--- src/rtl/cpu_ctrl_pkg.sv ---
// rtl/cpu_ctrl_pkg.sv - shared types and constants for the accumulator CPU sequencer
package cpu_ctrl_pkg;

  typedef enum logic [2:0] {
    IDLE   = 3'd0,
    FETCH  = 3'd1,
    DECODE = 3'd2,
    MEM    = 3'd3,
    EXEC   = 3'd4,
    WB     = 3'd5,
    HALT   = 3'd6
  } seq_state_t;

  localparam int MEM_TIMEOUT_DEF = 15;
  localparam int CNT_W_DEF       = 16;
  localparam int WAIT_W          = 8;

  typedef struct packed {
    logic mem_rd;
    logic mem_wr;
    logic reg_ce;
    logic aku_en;
    logic aku_mul_en;
    logic halt;
  } dec_flags_t;

endpackage

--- src/rtl/seq_wait_timer.sv ---
// rtl/seq_wait_timer.sv - loadable down-counter with expiry flag for memory wait bounding
module seq_wait_timer
  import cpu_ctrl_pkg::*;
(
  input  logic              clk,
  input  logic              clr,
  input  logic              load,
  input  logic [WAIT_W-1:0] load_val,
  input  logic              en,
  output logic              expired
);

  logic [WAIT_W-1:0] cnt;

  always_ff @(posedge clk) begin
    if (!clr) begin
      cnt <= '0;
    end else if (load) begin
      cnt <= load_val;
    end else if (en && (cnt != '0)) begin
      cnt <= cnt - 1'b1;
    end
  end

  assign expired = (cnt == '0);

endmodule

--- src/rtl/cpu_sequencer.sv ---
// rtl/cpu_sequencer.sv - multi-cycle fetch/decode/mem/exec/writeback control FSM
module cpu_sequencer
  import cpu_ctrl_pkg::*;
#(
  parameter int MEM_TIMEOUT = MEM_TIMEOUT_DEF,
  parameter int CNT_W       = CNT_W_DEF
) (
  input  logic             clk,
  input  logic             clr,
  input  logic             run,
  input  logic             step,
  input  logic             stop,
  input  logic             dec_mem_rd,
  input  logic             dec_mem_wr,
  input  logic             dec_reg_ce,
  input  logic             dec_aku_en,
  input  logic             dec_aku_mul_en,
  input  logic             dec_halt,
  input  logic             mem_ack,
  output logic             ir_load,
  output logic             pc_en,
  output logic             reg_ce,
  output logic             aku_en,
  output logic             aku_mul_en,
  output logic             mem_req,
  output logic             mem_wr,
  output logic             busy,
  output logic             halted,
  output logic             mem_err,
  output logic [CNT_W-1:0] instr_cnt
);

  // Timer counts remaining no-ack cycles; the last MEM cycle sees zero.
  localparam logic [WAIT_W-1:0] TMO_LOAD = WAIT_W'(MEM_TIMEOUT - 1);

  seq_state_t state, state_nxt;
  dec_flags_t dec_in;
  logic lat_rd, lat_wr, lat_reg_ce, lat_aku, lat_mul;
  logic single, stop_pend;
  logic tmo_expired, timeout;

  assign dec_in = '{mem_rd: dec_mem_rd, mem_wr: dec_mem_wr, reg_ce: dec_reg_ce,
                    aku_en: dec_aku_en, aku_mul_en: dec_aku_mul_en, halt: dec_halt};

  seq_wait_timer u_wait_timer (
    .clk      (clk),
    .clr      (clr),
    .load     (state == DECODE),
    .load_val (TMO_LOAD),
    .en       ((state == MEM) && !mem_ack),
    .expired  (tmo_expired)
  );

  always_ff @(posedge clk) begin
    if (!clr) begin
      state      <= IDLE;
      lat_rd     <= 1'b0;
      lat_wr     <= 1'b0;
      lat_reg_ce <= 1'b0;
      lat_aku    <= 1'b0;
      lat_mul    <= 1'b0;
      single     <= 1'b0;
      stop_pend  <= 1'b0;
      mem_err    <= 1'b0;
      instr_cnt  <= '0;
    end else begin
      state <= state_nxt;
      if (state == IDLE && (run || step)) single <= !run;
      if (state == DECODE) begin
        // A combined read+write decode is executed as a store.
        lat_rd     <= dec_in.mem_rd && !dec_in.mem_wr;
        lat_wr     <= dec_in.mem_wr;
        lat_reg_ce <= dec_in.reg_ce;
        lat_aku    <= dec_in.aku_en;
        lat_mul    <= dec_in.aku_mul_en;
      end
      if (state == WB) stop_pend <= 1'b0;
      else if (stop && busy) stop_pend <= 1'b1;
      if (timeout) mem_err <= 1'b1;
      if (state == WB) instr_cnt <= instr_cnt + 1'b1;
    end
  end

  always_comb begin
    state_nxt  = state;
    timeout    = 1'b0;
    ir_load    = 1'b0;
    pc_en      = 1'b0;
    reg_ce     = 1'b0;
    aku_en     = 1'b0;
    aku_mul_en = 1'b0;
    mem_req    = 1'b0;
    mem_wr     = 1'b0;
    busy       = (state != IDLE) && (state != HALT);
    halted     = (state == HALT);
    case (state)
      IDLE:   if (run || step) state_nxt = FETCH;
      FETCH: begin
        ir_load   = 1'b1;
        state_nxt = DECODE;
      end
      DECODE: begin
        if (dec_in.halt) state_nxt = HALT;
        else if (dec_in.mem_rd || dec_in.mem_wr) state_nxt = MEM;
        else state_nxt = EXEC;
      end
      MEM: begin
        mem_req = 1'b1;
        mem_wr  = lat_wr;
        if (mem_ack && lat_wr) state_nxt = WB;
        else if (mem_ack && lat_rd) state_nxt = EXEC;
        else if (!mem_ack && tmo_expired) begin
          timeout   = 1'b1;
          state_nxt = HALT;
        end
      end
      EXEC: begin
        aku_en     = lat_aku;
        aku_mul_en = lat_mul;
        state_nxt  = WB;
      end
      WB: begin
        reg_ce    = lat_reg_ce;
        pc_en     = 1'b1;
        state_nxt = (single || stop_pend || stop) ? IDLE : FETCH;
      end
      HALT:    state_nxt = HALT;
      default: state_nxt = IDLE;
    endcase
  end

endmodule

--- config.mk ---
export PLATFORM = asap7
export DESIGN_NAME = cpu_sequencer
export DESIGN_NICKNAME = d
export VERILOG_FILES = /design/src/rtl/cpu_ctrl_pkg.sv /design/src/rtl/seq_wait_timer.sv /design/src/rtl/cpu_sequencer.sv
export SDC_FILE = /design/constraint.sdc
export NUM_CORES = 1
export LEC_CHECK = 0
export BUFFER_PORTS_ARGS = -buffer_cell BUFx3_ASAP7_75t_R
export CAP_MARGIN = 20
export CORE_ASPECT_RATIO = 1.25
export CORE_MARGIN = 2
export CORE_UTILIZATION = 56
export CORNER = BC
export DETAILED_ROUTE_END_ITERATION = 7
export MAX_ROUTING_LAYER = M5
export PLACE_DENSITY = 0.81
export SLEW_MARGIN = 5
export SYNTH_ARGS = -nofsm -noshare
export SYNTH_HDL_FRONTEND = slang
export SYNTH_SLANG_ARGS = --single-unit
--- constraint.sdc ---
# times in ps, capacitances in fF
create_clock -name clk -period 220 [get_ports clk]
set_input_delay 11 -clock clk [delete_from_list [all_inputs] [get_ports clk]]
set_output_delay 11 -clock clk [all_outputs]
set_load 2 [all_outputs]
==> flow_summary_export.csv, run 1 <==
group,metric,value,unit
outcome,status,"complete, no violations",
pwr,p_switching,0.1789,mW
placed_design,place.gp.congestion,0.5652,
detailed_routing,highest_layer,"M5",
sta,setup_viol,0,
finish,area_delta_synth_final,21.10,%
detailed_routing,vias,2071,
clocking,cts.htree.levels,2,
synthesis,synth_xor_area_share,3.022,%
pwr,seqPwrFrac,47.1,%
sta,final.setup.tns,0,ps
floorplanning,core,46.95,sq um
synthesis,syn_inst,225,
worst_setup_path,r2r_start,"state[2]",
detailed_routing,drtIter0Drc,53,
global_routing,grt_pass1_wl,871,um
placed_design,hpwl,408.2,um
pwr,power_leakage,21.43,nW
pwr,power_density,17710,nW/um^2
synthesis,ys_warn_count,1,
finish,finalNetCount,284,
hold_path,hold_depth,3,
worst_setup_path,path_max_fanout,8,
pwr,pwr-share-comb,25.7,%
worst_setup_path,reg2reg_to,"instr_cnt[10]",
sta,period_minus_slack,200.6,ps
placed_design,place_ws,31.30,ps
floorplanning,die_height,11.83,um
synthesis,async_flop_share,0,%
clocking,root_buffer,"BUFx2",
pwr,power.internal,0.4109,mW
synthesis,synth-main-ff-cell,"DFFHQNx1",
synthesis,synth-simple-area-share,33.62,%
floorplanning,start_util,58.57,%
pwr,clkPwrFrac,27.2,%
pwr,swShare,30.34,%
synthesis,yosysSeqAreaShare,37.12,%
sta,max_slew.worst_pin.slew,51.69,ps
worst_setup_path,max_stage_delay,54,ps
global_routing,grt_usage,7.146,%
worst_setup_path,cp-startpoint,"state[2]",
detailed_routing,wl_m2,203,um
hold_path,min_path_type,"in -> reg",
detailed_routing,drc,0,
clocking,clkTransAtPathRegs,25,ps
worst_setup_path,r2r_slack,29,ps
sta,slew_viol_final,0,
sta,rsz0062_at_grt,"false",
global_routing,grt_max_degree,28,
synthesis,yosys_register_bits,35,
sta,worst_slack,19.41,ps
synthesis,synth_top_area_cell,"DFFHQNx1",
detailed_routing,via_per_inst,6.295,
detailed_routing,drtAntennaViolNets,0,
worst_setup_path,worstPathRequired,209,ps
synthesis,synth_top_area_share,37.12,%
clocking,clk_latency,39,ps
hold_path,holdPathEnd,"lat_mul",
run,cap_violations,0,
worst_setup_path,crit_chain,"BUFx3 > OR2x2 > OR2x2 > NOR2x1 > BUFx3",
synthesis,synth_comb_area_leader,"simple AND/OR/NAND/NOR gates",
detailed_routing,routed_wl,533,um
sta,max_slew_margin,83.85,%
placed_design,io_buffers,37,
global_routing,grt-ovfl-total,0,
clocking,clock_path_buffers,2,
finish,n_antenna_cell,0,
synthesis,yosys-top-cells-area,"DFFHQNx1 (37%), INVx1 (5.4%), NAND2x1 (5.1%)",
sta,period_share,91.18,%
synthesis,ys_types,26,
worst_setup_path,slowest_stage,"DFFHQNx1",
detailed_routing,m4_length,60,um
clocking,cts_tree,"done",
clocking,cts_num_sinks,35,
sta,worst_hold_slack,1.559,ps
global_routing,grt_pass1_vias,1910,
detailed_routing,wl_per_cell,1.620,um
synthesis,syn-mean-instance-area,0.1222,sq um
synthesis,syn-num-nets,237,
finish,drive_gt1_share,37.00,%
detailed_routing,drtPass1Iterations,2,
worst_setup_path,critPathLaunchType,"flip-flop",
worst_setup_path,reg2regPathDepth,4,
floorplanning,num_io_pins,38,
worst_setup_path,critPathKind,"reg -> out",
floorplanning,dieArea,121.5,sq um
synthesis,synthesis.area,27.50,sq um
worst_setup_path,cp.arrival,190,ps
sta,hold_violations,0,
synthesis,synthAdderAreaFrac,0,%
clocking,numCtsBuffers,5,
floorplanning,core.rowCount,28,
sta,fmax,4985,MHz
synthesis,synth_compound_area_share,17.39,%
floorplanning,dieWidth,10.27,um
hold_path,min_from,"dec_aku_mul_en",
detailed_routing,m3WireLength,256,um
clocking,post-cts-setup-buffers,0,
worst_setup_path,worstSetupEndpointType,"output port",
sta,finClkSkew,2.873,ps
pwr,ir_drop,3061,uV
==> state kept, by name, summed over array words and instances, names as in the netlist <==
name and flops:
instr_cnt 16, u_wait_timer.cnt 8, state 3, lat_aku 1, lat_mul 1, lat_rd 1
lat_reg_ce 1, lat_wr 1, mem_err 1, single 1, stop_pend 1
==> cell families after synthesis <==
kind of cell           Yosys count
flip-flops                      35
buffers and inverters           45
XOR/XNOR                         5
AND/OR/NAND/NOR                 98
AO/OA/AOI/OAI                   42
==> final cells by class <==
class / count / area, sq um
Multi-Input combinational cell: 145 / 14.86
Fill cell: 265 / 13.65
Sequential cell: 35 / 10.21
Timing Repair Buffer: 51 / 4.330
Tap cell: 56 / 1.633
Inverter: 34 / 1.487
Clock buffer: 7 / 0.7144
Clock inverter: 1 / 0.07290
==> power by group through the flow <==
| stage | combinational (mW) | sequential (mW) | clock [mW] |
|---|---|---|---|
| final | 0.151 | 0.278 | 0.160 |
| after global routing | 0.158 | 0.279 | 0.170 |
| after CTS | 0.151 | 0.278 | 0.161 |
| after detailed placement | 0.147 | 0.288 | 0 |
| after global placement | 0.147 | 0.288 | 0 |
| after floorplan | 0.119 | 0.286 | 0 |
==> synthesized netlist by cell type, types with 3 or more instances <==
master    count
OAI21x1      11
OR4x1         7
OR2x2         8
AND3x1       14
OA211x2      10
INVx1        34
DFFHQNx1     35
OA21x2        8
OR3x1        13
AND4x1        7
AOI21x1       9
NOR2x1       10
XNOR2x2       3
BUFx2         5
OR5x1         9
BUFx3         5
AND2x2       10
NAND2x1      16
==> per-stage QoR <==
stage | cells | cell area, sq um | util, % | power (mW)
2_1_floorplan | 225 | 27.50 | - | 0.4054
3_3_place_gp | 312 | 31.86 | 67.86 | 0.4346
3_5_place_dp | 312 | 31.86 | 67.86 | 0.4354
4_1_cts | 327 | 33.15 | 70.62 | 0.5897
5_1_grt | 329 | 33.30 | 70.93 | 0.6075
6_report | 329 | 33.30 | 70.93 | 0.5899
==> worst max path at each step <==
stage	endpoint	depth (start not counted)	slack (ps)
after floorplan	u_wait_timer.cnt[6]	5	41
after global placement	u_wait_timer.cnt[6]	4	31
after detailed placement	u_wait_timer.cnt[6]	4	31
after CTS	reg_ce	5	19
after global routing	reg_ce	5	12
final	reg_ce	5	19
==> critical path: cells and delay by family (launching register included) <==
kind	cells	cell delay (ps)
buf+inv	2	40
flops	1	54
simple gates	3	55
==> layout by cell type (no fill, tap or decap), drive strengths merged, types with 2 or more instances in the layout <==
cell / synthesis / final
AND2: 10 / 10
AND3: 14 / 14
AND4: 7 / 7
AO21: 2 / 2
AOI21: 9 / 9
BUF: 11 / 58
DFFHQN: 35 / 35
INV: 34 / 35
NAND2: 16 / 16
NOR2: 10 / 10
OA21: 8 / 8
OA211: 10 / 10
OAI21: 11 / 11
OR2: 8 / 8
OR3: 13 / 13
OR4: 9 / 9
OR5: 9 / 9
XNOR2: 5 / 5
==> metal layers <==
metal,up-vias,GRT usage (%)
M7,-,-
M5,0,1.785
M4,16,3.232
M3,103,10.89
M2,1088,10.85
M6,0,-
M1,864,-
==> what timing repair did <==
action                    in CTS  in global routing
hold buffers                   7                  2
hold endpoints to repair      13                  2
gates resized for setup        0                  0
(Power assumes the default switching activity.)
==> inputs of run 2 (changes only) <==
- CELL_PAD_IN_SITES_DETAIL_PLACEMENT: not set -> 0
- CELL_PAD_IN_SITES_GLOBAL_PLACEMENT: not set -> 1
- CORE_UTILIZATION: 56 -> 43
- PLACE_DENSITY: 0.81 -> not set
- PLACE_DENSITY_LB_ADDON: not set -> 0.1
==> run 2 against run 1 <==
  * Setup slack got worse by 1.3 ps
  * Via count increased by 0.77%
  * Maximum frequency decreased by 0.65%
  * Sequential share of layout area decreased by 0.17 points
  * Design area increased by 0.57%
  * Critical path depth unchanged
  * Clock skew increased by 0.75 ps
  * Clock-buffer cell count increased by 1
  * Non-clock buffer count increased by 1
  * Clock power decreased by 12%
  * Routed wire length increased by 2.8%
==> flow_summary_export.csv, run 2 (synthesized netlist as in run 1, its figures left out) <==
group,metric,value,unit
outcome,status,"complete, no violations",
clocking,clock_path_buffers,2,
detailed_routing,m3WireLength,267,um
finish,largest_reg_flops,16,
sta,finClkSkew,3.619,ps
clocking,clkTransAtPathRegs,24,ps
worst_setup_path,cp.arrival,191,ps
sta,final.setup.tns,0,ps
clocking,numCtsBuffers,5,
clocking,postCtsResizedCells,0,
worst_setup_path,worstPathRequired,209,ps
pwr,power_density,16990,nW/um^2
global_routing,grt_usage,6.438,%
finish,finalNetCount,285,
floorplanning,dieWidth,11.15,um
worst_setup_path,slowest_stage,"DFFHQNx1",
placed_design,place.gp.congestion,0.5958,
detailed_routing,routed_wl,548,um
placed_design,placed_area,32.09,sq um
global_routing,grt_pass1_vias,2003,
finish,regMostFlops,"instr_cnt",
worst_setup_path,critPathKind,"reg -> out",
detailed_routing,vias,2087,
pwr,power.internal,0.3937,mW
pwr,p_switching,0.1751,mW
pwr,power_leakage,21.43,nW
detailed_routing,highest_layer,"M5",
sta,rsz0062_at_grt,"false",
pwr,ir_drop,3547,uV
pwr,seqPwrFrac,48.9,%
clocking,clk_latency,39,ps
detailed_routing,wl_per_cell,1.621,um
finish,n_antenna_cell,0,
floorplanning,core.rowCount,32,
clocking,post-cts-setup-buffers,0,
clocking,root_buffer,"BUFx2",
sta,worst_hold_slack,3.784,ps
detailed_routing,m4_length,41,um
detailed_routing,drtPass1Iterations,3,
finish,area_delta_synth_final,21.79,%
finish,mostFrequentLayoutCell,"BUFx3",
sta,period_minus_slack,201.9,ps
finish,finalInstanceArea,33.49,sq um
sta,slew_viol_final,0,
global_routing,grt-ovfl-total,0,
placed_design,io_buffers,37,
finish,fill_cells,374,
sta,worst_slack,18.09,ps
pwr,power,0.5689,mW
worst_setup_path,critPathLaunchType,"flip-flop",
sta,max_slew.worst_pin.slew,57.26,ps
placed_design,hpwl,423.3,um
floorplanning,core,61.12,sq um
sta,max_slew_margin,82.11,%
worst_setup_path,worstSetupEndpointType,"output port",
worst_setup_path,cp_top_family,"flip-flops",
floorplanning,num_io_pins,38,
worst_setup_path,crit_buf_inv,2,
worst_setup_path,max_stage_delay,56,ps
sta,hold_violations,0,
pwr,pwr-share-comb,26.3,%
detailed_routing,drtIter0Drc,37,
worst_setup_path,crit_chain,"BUFx3 > OR2x2 > OR2x2 > NOR2x1 > BUFx3",
detailed_routing,wl_m2,210,um
pwr,swShare,30.78,%
global_routing,grt_max_degree,28,
floorplanning,start_util,44.99,%
floorplanning,die_height,12.94,um
sta,fmax,4953,MHz
detailed_routing,via_per_inst,6.175,
floorplanning,dieArea,144.3,sq um
sta,setup_viol,0,
finish,largestRegisters,"instr_cnt: 16 flops, u_wait_timer.cnt: 8 flops, state: 3 flops",
detailed_routing,drc,0,
clocking,hold_buffers,7,
detailed_routing,drtAntennaViolNets,0,
worst_setup_path,path_max_fanout,7,
sta,period_share,91.78,%
placed_design,place_ws,29.73,ps
clocking,cts_num_sinks,35,
run,cap_violations,0,
clocking,cts_tree,"done",
clocking,cts.htree.levels,2,
finish,layout_common_cells,"BUFx3 (42), DFFHQNx1 (35), INVx1 (34)",
hold_path,min_path_type,"in -> reg",
finish,drive_gt1_share,37.23,%
global_routing,grt_pass1_wl,917,um
pwr,clkPwrFrac,24.8,%
## run 2: cell count changes in the layout (fill, tap and decap cells not counted), sizes merged
cell  before  now
INV       35   34
BUF       58   60
## run 2: area by class of cell
cell class                      instances  area [sq um]  share of cell area [%]
Inverter                               34         1.487                   4.441
Clock buffer                            8        0.6707                   2.003
Timing Repair Buffer                   52         4.403                   13.15
Multi-Input combinational cell        145         14.86                   44.36
Tap cell                               64         1.866                   5.572
Sequential cell                        35         10.21                   30.47
## run 2: worst register-to-register path: cells and delay by family, from the launching register on
| family | cells | stage delay [ps] |
|---|---|---|
| AO/OA/AOI/OAI | 1 | 9 |
| flip-flops | 1 | 56 |
| AND/OR/NAND/NOR | 3 | 118 |
## run 2: power by group through the flow
stage	Sequential [mW]	Combinational (mW)	Clock [mW]
2_1_floorplan	0.286	0.119	0
3_3_place_gp	0.288	0.146	0
3_5_place_dp	0.288	0.146	0
4_1_cts	0.278	0.149	0.144
5_1_grt	0.279	0.158	0.152
6_report	0.278	0.149	0.141
## run 2: worst paths after layout
| path | from | endpoint | slack (ps) | cells past startpoint |
|---|---|---|---|---|
| setup / recovery | state[0] | reg_ce | 18 | 5 |
| hold / removal | dec_mem_wr | lat_wr | 4 | 3 |
| setup reg to reg | state[0] | instr_cnt[10] | 26 | 4 |
| hold reg to reg | u_wait_timer.cnt[7] | u_wait_timer.cnt[7] | 37 | 1 |
## run 2: stage by stage
stage               util (%)  cells
floorplan                  -    225
global placement       52.50    320
CTS                    54.44    335
detailed placement     52.50    320
global route           54.79    338
finish                 54.79    338
## run 2: routing by layer
| metal | vias to the layer above | GRT usage (%) |
|---|---|---|
| M4 | 29 | 2.141 |
| M7 | - | - |
| M2 | 1104 | 9.795 |
| M3 | 89 | 10.08 |
| M6 | 0 | - |
| M1 | 865 | - |
| M5 | 0 | 2.061 |
==> inputs of run 3 (changes only) <==
- RECOVER_POWER: not set -> 50
==> run 3 against run 2 <==
  * Sequential power barely moved
  * Hold slack about the same
  * Combinational power hardly changed
==> flow_summary_export.csv, run 3 (synthesized netlist as in run 1, its figures left out) <==
group,metric,value,unit
detailed_routing,drtPass1Iterations,3,
sta,fmax,4848,MHz
placed_design,io_buffers,37,
detailed_routing,drc,0,
global_routing,grt_util_m4,2.141,%
global_routing,grt_pass1_vias,2003,
worst_setup_path,worstSetupEndpointType,"output port",
run,cap_violations,0,
sta,hold_violations,0,
placed_design,place_ws,29.73,ps
detailed_routing,wl_per_cell,1.621,um
clocking,cts_tree,"done",
global_routing,grt_pass1_wl,917,um
sta,rsz0062_at_grt,"false",
global_routing,grt_use_m3,10.08,%
detailed_routing,drtIter0Drc,37,
placed_design,hpwl,423.3,um
finish,regMostFlops,"instr_cnt",
sta,period_share,93.76,%
detailed_routing,drtAntennaViolNets,0,
finish,n_antenna_cell,0,
worst_setup_path,critPathKind,"reg -> out",
clocking,post-cts-setup-buffers,0,
finish,largestRegisters,"instr_cnt: 16 flops, u_wait_timer.cnt: 8 flops, state: 3 flops",
global_routing,grt_usage,6.438,%
floorplanning,die_height,12.94,um
finish,instances_no_fill,338,
sta,setup_viol,0,
worst_setup_path,path_max_fanout,7,
detailed_routing,via_per_inst,6.154,
placed_design,place.gp.congestion,0.5958,
finish,finalNetCount,285,
clocking,numCtsBuffers,5,
floorplanning,dieWidth,11.15,um
sta,worst_hold_slack,3.789,ps
worst_setup_path,critPathLaunchType,"flip-flop",
clocking,root_buffer,"BUFx2",
sta,max_slew.worst_pin.slew,57.26,ps
finish,area_delta_synth_final,20.78,%
finish,drive_gt1_share,37.23,%
placed_design,place_inst,320,
worst_setup_path,worstPathRequired,209,ps
clocking,clock_path_buffers,2,
pwr,power_leakage,20.77,nW
floorplanning,dieArea,144.3,sq um
finish,layout_common_cells,"BUFx2 (35), DFFHQNx1 (35), INVx1 (34)",
worst_setup_path,cp.arrival,195,ps
pwr,ir_drop,3517,uV
floorplanning,core,61.12,sq um
floorplanning,start_util,44.99,%
global_routing,grt_use_m2,9.795,%
finish,largest_reg_flops,16,
sta,final.setup.tns,0,ps
global_routing,top_usage_layer,"M3",
detailed_routing,routed_wl,548,um
sta,slew_viol_final,0,
floorplanning,num_io_pins,38,
global_routing,grt_max_degree,28,
sta,period_minus_slack,206.3,ps
sta,max_slew_margin,82.11,%
clocking,cts.htree.levels,2,
floorplanning,core.rowCount,32,
sta,worst_slack,13.72,ps
detailed_routing,vias,2080,
clocking,clkTransAtPathRegs,24,ps
clocking,cts_num_sinks,35,
clocking,clk_latency,39,ps
sta,finClkSkew,3.619,ps
pwr,power_density,17090,nW/um^2
hold_path,min_path_type,"in -> reg",
outcome,status,"complete, no violations",
global_routing,grt-ovfl-total,0,
run 3: changes by cell type in the layout (fill, tap and decap cells not counted):
| cell | change |
|---|---|
| BUFx3 | -19 |
| BUFx2 | +19 |
run 3: final timing paths:
path | startpoint | endpoint | slack [ps] | depth (start not counted)
max | state[0] | reg_ce | 14 | 5
min | dec_mem_wr | lat_wr | 4 | 3
max reg2reg | state[0] | instr_cnt[10] | 27 | 4
min reg2reg | u_wait_timer.cnt[7] | u_wait_timer.cnt[7] | 37 | 1
run 3: worst max-delay path: stages, from the launching register on:
cell	delay, ps
DFFHQNx1	56
BUFx2	30
OR2x2	24
OR2x2	24
NOR2x1	9
BUFx3	14
run 3: layout make-up:
type                    instances  area (sq um)
multi-input cells             145         14.86
flip-flops and latches         35         10.21
inverters                      34         1.487
clock buffers                   8        0.6707
repair buffers                 52         4.126
fillers                       378         27.91
well taps                      64         1.866
run 3: what timing repair did:
action / 4_1_cts / 5_1_grt
hold buffers: 7 / 3
resized for setup: 0 / 0
hold endpoints to repair: 13 / 3
run 3: layer usage:
metal  routed length (um)  vias to the layer above
M1                      -                      865
M7                      0                        -
M3                    268                       87
M5                     26                        0
M2                    212                     1099
M4                     41                       29
M6                      0                        0
run 3: stage by stage:
stage | total power [mW] | utilization [%] | instance area (sq um)
after global routing | 0.5881 | 54.34 | 33.21
final | 0.5676 | 54.34 | 33.21
after CTS | 0.5716 | 54.44 | 33.27
after floorplan | 0.4054 | - | 27.50
after global placement | 0.4344 | 52.50 | 32.09
after detailed placement | 0.4340 | 52.50 | 32.09
run 3: report_power, final:
part | switching [mW] | internal (mW) | leakage [nW]
clock | 0.0830 | 0.0582 | 0.435
combinational | 0.0771 | 0.0711 | 14.6
sequential | 0.0149 | 0.263 | 5.75
